===== src/rtl/demultiplex_pkg.sv =====
// rtl/demultiplex_pkg.sv - shared helpers for the stream demultiplexer
package demultiplex_pkg;

    localparam int MAX_N = 64;

    function automatic int idx_width(input int n);
        return (n <= 2) ? 1 : $clog2(n);
    endfunction

    function automatic logic [MAX_N-1:0] onehot(input logic [31:0] idx);
        logic [MAX_N-1:0] v;
        v = '0;
        v[idx[5:0]] = 1'b1;
        return v;
    endfunction

endpackage


===== src/rtl/demultiplex_skid_buffer.sv =====
// rtl/demultiplex_skid_buffer.sv - two-entry stream register with registered ready
module skid_buffer #(
    parameter int W = 8
) (
    input  logic         clk,
    input  logic         rst,
    input  logic         s_tvalid,
    input  logic [W-1:0] s_tdata,
    output logic         s_tready,
    output logic         m_tvalid,
    output logic [W-1:0] m_tdata,
    input  logic         m_tready
);

    logic         main_valid;
    logic         skid_valid;
    logic         rdy_q;
    logic [W-1:0] main_dat;
    logic [W-1:0] skid_dat;
    logic         accept;
    logic         main_free;

    assign accept    = s_tvalid & rdy_q;
    assign main_free = ~main_valid | m_tready;

    // rdy_q always mirrors ~skid_valid, so no word arrives while skid is full
    always_ff @(posedge clk) begin
        if (rst) begin
            main_valid <= 1'b0;
            skid_valid <= 1'b0;
            rdy_q      <= 1'b0;
        end else if (main_free) begin
            rdy_q <= 1'b1;
            if (skid_valid) begin
                main_valid <= 1'b1;
                main_dat   <= skid_dat;
                skid_valid <= 1'b0;
            end else begin
                main_valid <= accept;
                if (accept) main_dat <= s_tdata;
            end
        end else if (accept) begin
            skid_valid <= 1'b1;
            skid_dat   <= s_tdata;
            rdy_q      <= 1'b0;
        end else begin
            rdy_q <= ~skid_valid;
        end
    end

    assign s_tready = rdy_q;
    assign m_tvalid = main_valid;
    assign m_tdata  = main_dat;

endmodule


===== src/rtl/demultiplex.sv =====
// rtl/demultiplex.sv - join data and index streams and route each word to one of N masters
module demultiplex
    import demultiplex_pkg::*;
#(
    parameter  int W  = 8,
    parameter  int N  = 2,
    localparam int IW = idx_width(N)
) (
    input  logic           clk,
    input  logic           rst,
    input  logic           s_stb,
    input  logic [W-1:0]   s_dat,
    output logic           s_rdy,
    input  logic           n_stb,
    input  logic [IW-1:0]  n_dat,
    output logic           n_rdy,
    output logic [N-1:0]   m_stb,
    output logic [N*W-1:0] m_dat,
    input  logic [N-1:0]   m_rdy,
    output logic           err
);

    typedef struct packed {
        logic [IW-1:0] idx;
        logic [W-1:0]  dat;
    } payload_t;

    payload_t         in_pl;
    payload_t         main_pl;
    logic             main_valid;
    logic             rdy;
    logic             in_range;
    logic             joined;
    logic [MAX_N-1:0] oh_full;

    generate
        if ((1 << IW) == N) begin : g_pow2
            assign in_range = 1'b1;
        end else begin : g_range
            assign in_range = ({{(32-IW){1'b0}}, n_dat} < N);
        end
    endgenerate

    assign joined = s_stb & n_stb;
    assign in_pl  = '{idx: n_dat, dat: s_dat};

    // out-of-range words are consumed here and never reach the buffer
    skid_buffer #(.W(IW + W)) u_skid (
        .clk      (clk),
        .rst      (rst),
        .s_tvalid (joined & in_range),
        .s_tdata  (in_pl),
        .s_tready (rdy),
        .m_tvalid (main_valid),
        .m_tdata  (main_pl),
        .m_tready (m_rdy[main_pl.idx])
    );

    always_ff @(posedge clk) begin
        if (rst) err <= 1'b0;
        else     err <= joined & rdy & ~in_range;
    end

    assign oh_full = onehot({{(32-IW){1'b0}}, main_pl.idx});
    assign m_stb   = main_valid ? oh_full[N-1:0] : '0;
    assign m_dat   = {N{main_pl.dat}};
    assign s_rdy   = rdy;
    assign n_rdy   = rdy;

endmodule


===== config.mk =====
export PLATFORM = asap7
export DESIGN_NAME = demultiplex
export DESIGN_NICKNAME = d
export VERILOG_FILES = /design/src/rtl/demultiplex_pkg.sv /design/src/rtl/demultiplex_skid_buffer.sv /design/src/rtl/demultiplex.sv
export SDC_FILE = /design/constraint.sdc
export NUM_CORES = 1
export LEC_CHECK = 0
export ABC_AREA = 1
export BUFFER_PORTS_ARGS = -buffer_cell BUFx2_ASAP7_75t_R
export CORE_ASPECT_RATIO = 1.1
export CORE_MARGIN = 1
export CORE_UTILIZATION = 49
export CORNER = BC
export DETAILED_ROUTE_END_ITERATION = 10
export PLACE_DENSITY = 0.85
export REMOVE_ABC_BUFFERS = 1
export SLEW_MARGIN = 0
export SYNTH_ARGS = -nofsm -noshare
export SYNTH_HDL_FRONTEND = slang
export SYNTH_HIERARCHICAL = 1
export SYNTH_MINIMUM_KEEP_SIZE = 0
export SYNTH_SLANG_ARGS = --single-unit

===== constraint.sdc =====
# times in ps, capacitances in fF
create_clock -name clk -period 200 [get_ports clk]
set_input_delay 30 -clock clk [delete_from_list [all_inputs] [get_ports clk]]
set_output_delay 30 -clock clk [all_outputs]
set_load 0.5 [all_outputs]

# After elaboration in Yosys (flattened, before gate mapping)
# Index checks and enable logic that the tools add are counted.
# classes
muxes	10
n_bitwise	7
n_reduce_logical	5
magnitude_cmp	3
# op_table
op	n
9-bit two-way mux	2
1-bit by 7-bit less-than comparator with 1-bit output, second input constant	1
1-bit two-way mux	6
3-bit AND reduction	2
1-bit NOT	4
1-bit bitwise AND	2
1-bit by 2-bit less-than comparator with 1-bit output, second input constant	1
2-bit two-way mux	1
2-bit nonzero test	1
2-bit OR reduction	1
1-bit demux with 1-bit select	1
1-bit greater-or-equal comparator, second input constant	1
1-bit logical AND	1
1-bit OR	1
# totals
regBits	21
elab_cells	30
out_inout_bits	21
input_bits	15

# Logic depth before layout (Yosys ltp)
# Gate-level depths: netlist (run 1).
# logic_depth
ltp_word	5
ltp_mapped	9
ltp_nobuf	8

# Modules after synthesis
# The synthesis (run 1) kept the hierarchy.
# modules_own_cells
mod	seq_area_each_um2	cells_each	area_per_inst_um2	n_inst
skid_buffer	6.124	125	16.475	1
demultiplex	0.000	18	1.473	1

# Worst setup path before layout (run 1)
# Ideal clock, no wire load.
# synth_path
path_type	register to register
startpoint	register u_skid.main_dat[8], in the netlist u_skid/m_tdata[8]
endpoint	register u_skid.main_dat[0], in the netlist u_skid/m_tdata[0]
n_path_buf	1
path_slack_ps	41.3
t_arrival_ps	144.8
path_stages_with_launch	10
synth_period_minus_slack_ps	158.7
path_cell_list	DFFHQNx1 INVx1 INVx2 NAND2x2 NAND2x2 OAI21x1 BUFx6f INVx5 NAND2x2 OAI21x1
# synth_between
elab_chain_len	4
# synth_lines
item	line	source
start, declared	demultiplex_skid_buffer.sv:18	logic [W-1:0] main_dat;
start signal, assigned	demultiplex_skid_buffer.sv:36	main_dat <= skid_dat;
start signal, assigned	demultiplex_skid_buffer.sv:40	if (accept) main_dat <= s_tdata;
1-bit two-way mux (implied by the code) (2 in series)	demultiplex.sv:56	.m_tready (m_rdy[main_pl.idx])
1-bit OR	demultiplex_skid_buffer.sv:24	assign main_free = ~main_valid | m_tready;
3-bit AND reduction (no line)	n/a	
# Every way passes these cells. The select of a mux whose other input is x is not followed.
# A chain may end at the register's enable or synchronous reset.

# Worst setup path after layout (run 1)
# layout_path
startpoint	register u_skid.main_dat[8], in the netlist u_skid/m_tdata[8]
endpoint	register u_skid.main_dat[3], in the netlist u_skid/m_tdata[3]
# The elaborated chain is that of the path after synthesis.

==> impl_metrics.py, run 1 <==
metrics = {
    "sta": {
        "hold_viol": 0,
        "tightest_slew_ps": 79.18,
        "setup_tns_ps": 0,
        "finalCriticalPeriod_ps": 169.3,
        "fmax_mhz": 5906,
        "skew_ps": 2.755,
        "rsz0062_at_grt": "no",
        "whs_ps": 6.744,
        "period_share": 0.8466,
        "final-setup-viol-count": 0,
        "drv_slew": 0,
        "setup_ws_ps": 30.67,
        "relSlewSlack": 0.7526,
    },
    "setup_path": {
        "max_stage_delay_ps": 38,
        "crit_type": "reg -> reg",
        "path_cells": "INVx1 -> INVx2 -> NAND2x2 -> NAND2x2 -> OAI21x1 -> BUFx3 -> OAI21x1 -> OAI21x1",
        "worstSetupStartpointType": "flip-flop",
        "worstPathArrival_ps": 194,
        "end_kind": "flip-flop",
        "required_ps": 224,
        "path_common_cell": "OAI21x1",
        "cp_max_fo": 8,
        "worst_path_max_delay_cell": "DFFHQNx1",
    },
    "clock_network": {
        "htree_levels": 1,
        "cts_root_buffer": "BUFx2",
        "hold_buffers": 0,
        "clock_latency_ps": 35,
        "clkSlewWorstSetupHoldPaths_ps": 27,
        "cts_setup_buffers": 0,
        "clockBufferDepth": 2,
        "clkSinkCount": 21,
        "ctsResizeCount": 0,
        "numCtsBuffers": 3,
        "cts_tree": "built",
    },
    "floorplanning": {
        "initial_utilization": 0.5049,
        "dieArea_um2": 64.86,
        "ios": 36,
        "dieWidth_um": 7.770,
        "core-area_um2": 35.55,
        "num_rows": 23,
        "die_h_um": 8.347,
    },
    "finish": {
        "filler_cell_count": 194,
        "syn_to_final_growth_pct": 16.65,
        "antenna_cells": 0,
        "drive_above_1_share": 0.3750,
        "utilization": 0.5890,
        "nets": 184,
    },
    "drt": {
        "m3WireLength_um": 134,
        "m4WireLength_um": 20,
        "routedWlPerCell_um": 1.276,
        "vias": 1145,
        "dr.pass1.iters": 2,
        "ant_nets": 0,
        "drt_iter0_drc": 5,
        "drc": 0,
        "viasPerCell": 5.350,
        "wl_um": 273,
        "drt-m2-wl_um": 92,
    },
    "synthesis": {
        "ys_seq_area_frac": 0.3412,
        "ys.warnings.count": 33,
        "synth_cells": 143,
        "synth_area_leaders": "DFFHQNx1, OAI21x1, NAND2x1",
        "synth.distinct_cells": 22,
        "synth_seq_cells": 21,
        "synth_top_area_frac": 0.3412,
        "netlist_area_um2": 17.95,
        "avgSynthCellArea_um2": 0.1255,
        "yosys.area.top_type": "DFFHQNx1",
    },
    "placement": {
        "dp_slack_ps": 30.95,
        "hpwl_um": 231.3,
        "gp_congestion": 0.4703,
        "portBuffers": 34,
    },
    "flow_run": {
        "cap_violations": 0,
    },
    "global_route": {
        "overflow": 0,
        "grt_usage": 0.05732,
        "grt_max_degree": 17,
        "grt_pass1_vias": 1162,
        "grt_pass1_wl_um": 466,
    },
    "pwr": {
        "power_density_mw_per_mm2": 19620,
        "vdd_drop_max_mv": 10.82,
        "p_leak_nw": 11.39,
        "totalPowerFinal_w": 0.0004108,
    },
    "worst_hold_path": {
        "holdCritPathClass": "in -> reg",
    },
    "status": {
        "status": "finished, final reports clean",
    },
}
logic make-up after synthesis:
logic type / Yosys count / share of synthesized area
AO/OA/AOI/OAI: 41 / 0.2575
buffers and inverters: 41 / 0.1446
AND/OR/NAND/NOR: 39 / 0.2543
flip-flops: 21 / 0.3412
other: 1 / 0.002437
synth_stat cells:
master and number:
INVx3 1, NOR2x2 1, INVx5 1, TIELOx1 1, AO21x1 1, BUFx4f 1, BUFx6f 2, INVx4 1
DFFHQNx1 21, NAND2x2 4, NOR3x2 1, NOR2x1 2, OAI21x1 29, BUFx3 1, BUFx2 11, NAND2x1 19
INVx2 2, INVx1 21, NAND3x1 9, AND2x2 3, OA21x2 9, AOI21x1 2
through the flow:
stage / cells / instance area [um^2]
6_report: 214 / 20.94
4_1_cts: 214 / 20.94
3_5_place_dp: 210 / 20.65
5_1_grt: 214 / 20.94
3_3_place_gp: 210 / 20.65
2_1_floorplan: 128 / 16.65
cell usage in the layout (no fill, tap or decap), types with 2 or more instances in the layout:
cell / n
AND2x2: 3
AOI21x1: 2
BUFx2: 38
BUFx3: 2
DFFHQNx1: 21
INVx1: 21
INVx2: 2
NAND2x1: 19
NAND2x2: 4
NAND3x1: 9
NOR2x1: 2
OA21x2: 9
OAI21x1: 29
power by group:
part / switching, W / leakage, nW / internal, W
Combinational: 0.0000728 / 7.85 / 0.0000574
Sequential: 0.00000960 / 3.36 / 0.000195
Clock: 0.0000493 / 0.174 / 0.0000269
path summary, 6_finish.rpt:
path | slack (ps) | endpoint | from | cells after the start
worst max register to register | 31 | u_skid/m_tdata[3] | u_skid/m_tdata[8] | 8
worst min register to register | 44 | u_skid/m_tdata[2] | u_skid/m_tdata[2] | 3
worst max-delay path | 31 | u_skid/m_tdata[3] | u_skid/m_tdata[8] | 8
worst min-delay path | 7 | u_skid/s_tready | rst | 2
worst max-delay path, delay by kind of cell, from the launching register on:
kind	cells	cell delay [ps]
buffers and inverters	3	57
AOI/OAI and AO/OA	3	40
DFF	1	38
and+or+nand+nor	2	21
metal layers:
metal / part of all wire / vias to the layer above / track usage
M1: - / 485 / -
M2: 0.34 / 570 / 0.1060
M3: 0.49 / 64 / 0.1149
M4: 0.073 / 26 / 0.02021
M5: 0.095 / 0 / 0.04027
M6: 0 / 0 / 0
M7: 0 / - / 0
state kept, by name, indices dropped and copies added, names as in the netlist:
name	flops
u_skid/skid_dat	9
u_skid/m_tvalid	1
u_skid/skid_valid	1
u_skid/m_tdata	9
u_skid/s_tready	1
layout make-up:
cell class / instances / area (um^2) / share of cell area
flip-flops and latches: 21 / 6.124 / 0.2925
clock buffers: 4 / 0.2916 / 0.01393
repair buffers: 36 / 2.654 / 0.1267
inverters: 26 / 1.298 / 0.06198
multi-input cells: 80 / 9.185 / 0.4387
tie cells: 1 / 0.04374 / 0.002089
well taps: 46 / 1.341 / 0.06407
No activity file was read; power rests on OpenSTA's default activity.
==> inputs of run 2 (changes only) <==
CORE_UTILIZATION = 48   (was 49)
PLACE_DENSITY = 0.87   (was 0.85)
clock period = 150 ps   (was 200 ps; I/O delays follow)
==> impl_metrics.py, run 2 (synthesized netlist as in run 1, its figures left out) <==
metrics = {
    "status": {
        "status": "finished with violations",
        "violations": "setup timing",
    },
    "drt": {
        "wl_um": 296,
        "drt-m2-wl_um": 99,
        "vias": 1181,
        "dr.pass1.iters": 2,
        "ant_nets": 0,
        "drc": 0,
        "viasPerCell": 5.249,
        "routedWlPerCell_um": 1.316,
        "m4WireLength_um": 29,
        "m3WireLength_um": 144,
        "drt_iter0_drc": 13,
    },
    "clock_network": {
        "numCtsBuffers": 3,
        "cts_root_buffer": "BUFx2",
        "clockBufferDepth": 2,
        "clkSinkCount": 21,
        "htree_levels": 1,
        "cts_tree": "built",
        "clock_latency_ps": 35,
        "clkSlewWorstSetupHoldPaths_ps": 27,
    },
    "sta": {
        "final-setup-viol-count": 9,
        "drv_slew": 0,
        "relSlewSlack": 0.7513,
        "fmax_mhz": 6540,
        "finalCriticalPeriod_ps": 152.9,
        "skew_ps": 2.903,
        "tightest_slew_ps": 79.57,
        "setup_ws_ps": -2.910,
        "hold_viol": 0,
        "rsz0062_at_grt": "yes",
        "period_share": 1.019,
    },
    "placement": {
        "placed_cells": 216,
        "hpwl_um": 239.3,
        "gp_congestion": 0.4630,
        "portBuffers": 34,
    },
    "setup_path": {
        "end_kind": "flip-flop",
        "worstPathArrival_ps": 179,
        "cp_max_fo": 4,
        "worstSetupStartpointType": "flip-flop",
        "crit_type": "reg -> reg",
        "required_ps": 177,
    },
    "finish": {
        "fin_cells": 225,
        "drive_above_1_share": 0.4302,
        "syn_to_final_growth_pct": 25.10,
        "layout_common_cells": "BUFx2, OAI21x1, INVx1, DFFHQNx1, NAND2x1",
        "nets": 195,
        "antenna_cells": 0,
        "utilization": 0.6258,
        "final_common_cell": "BUFx2",
    },
    "floorplanning": {
        "dieArea_um2": 65.87,
        "num_rows": 23,
        "core-area_um2": 35.88,
        "die_h_um": 8.413,
        "ios": 36,
        "dieWidth_um": 7.830,
        "initial_utilization": 0.5002,
    },
    "flow_run": {
        "cap_violations": 0,
    },
    "pwr": {
        "power_density_mw_per_mm2": 25450,
        "p_leak_nw": 12.84,
        "totalPowerFinal_w": 0.0005714,
        "vdd_drop_max_mv": 17.26,
    },
    "global_route": {
        "grt_max_degree": 18,
        "grt_usage": 0.05800,
        "overflow": 0,
        "grt_pass1_wl_um": 485,
        "grt_pass1_vias": 1188,
    },
    "worst_hold_path": {
        "holdCritPathClass": "in -> reg",
    },
}
[run 2: final timing paths]
kind	startpoint	end	slack, ps	cells after the start
setup / recovery	u_skid/m_tdata[8]	u_skid/m_tdata[8]	-3	8
hold / removal	rst	u_skid/s_tready	2	2
setup reg to reg	u_skid/m_tdata[8]	u_skid/m_tdata[8]	-3	8
hold reg to reg	u_skid/m_tdata[5]	u_skid/m_tdata[5]	44	3
[run 2: per-stage QoR]
stage               area (um^2)  hold slack [ps]  setup TNS, ps  setup slack, ps
detailed placement        21.23            38.95         -64.85           -7.312
global route              22.45            1.912         -97.10           -9.027
CTS                       22.23            2.550         -7.475           -1.759
finish                    22.45            2.415         -20.07           -2.910
global placement          21.23            38.54         -36.63           -4.083
floorplan                 16.65            17.23         -352.2           -26.68
[run 2: layout make-up]
type,instances,area [um^2]
fillers,169,13.43
multi-input cells,82,9.739
flip-flops and latches,21,6.138
repair buffers,45,3.587
well taps,46,1.341
inverters,26,1.312
clock buffers,4,0.2916
tie cells,1,0.04374
[run 2: timing repair]
item,4_1_cts,5_1_grt
setup endpoints to repair,20,18
gates cloned,2,1
setup buffers,2,0
hold buffers,0,0
gates resized for setup,6,4
pin swaps,2,5
[run 2: power breakdown]
group | switching, W | internal, W | leakage [nW]
registers | 0.0000127 | 0.000260 | 3.41
clock network | 0.0000655 | 0.0000358 | 0.174
logic | 0.000108 | 0.0000898 | 9.26
[run 2: critical path, cell delays in order (launching register included)]
cell      delay, ps
DFFHQNx1         41
INVx2            11
INVx2             9
NAND2x2           9
NAND2x2          10
OAI21x1          22
BUFx3            23
OAI21x1           9
OAI21x1           8
[run 2: per-layer routing]
metal / global-route usage / vias to the layer above / share of wire
M5: 0.03194 / 0 / 0.074
M6: 0 / 0 / 0
M7: 0 / - / 0
M3: 0.1213 / 56 / 0.49
M4: 0.01811 / 19 / 0.098
M1: - / 509 / -
M2: 0.1112 / 597 / 0.33
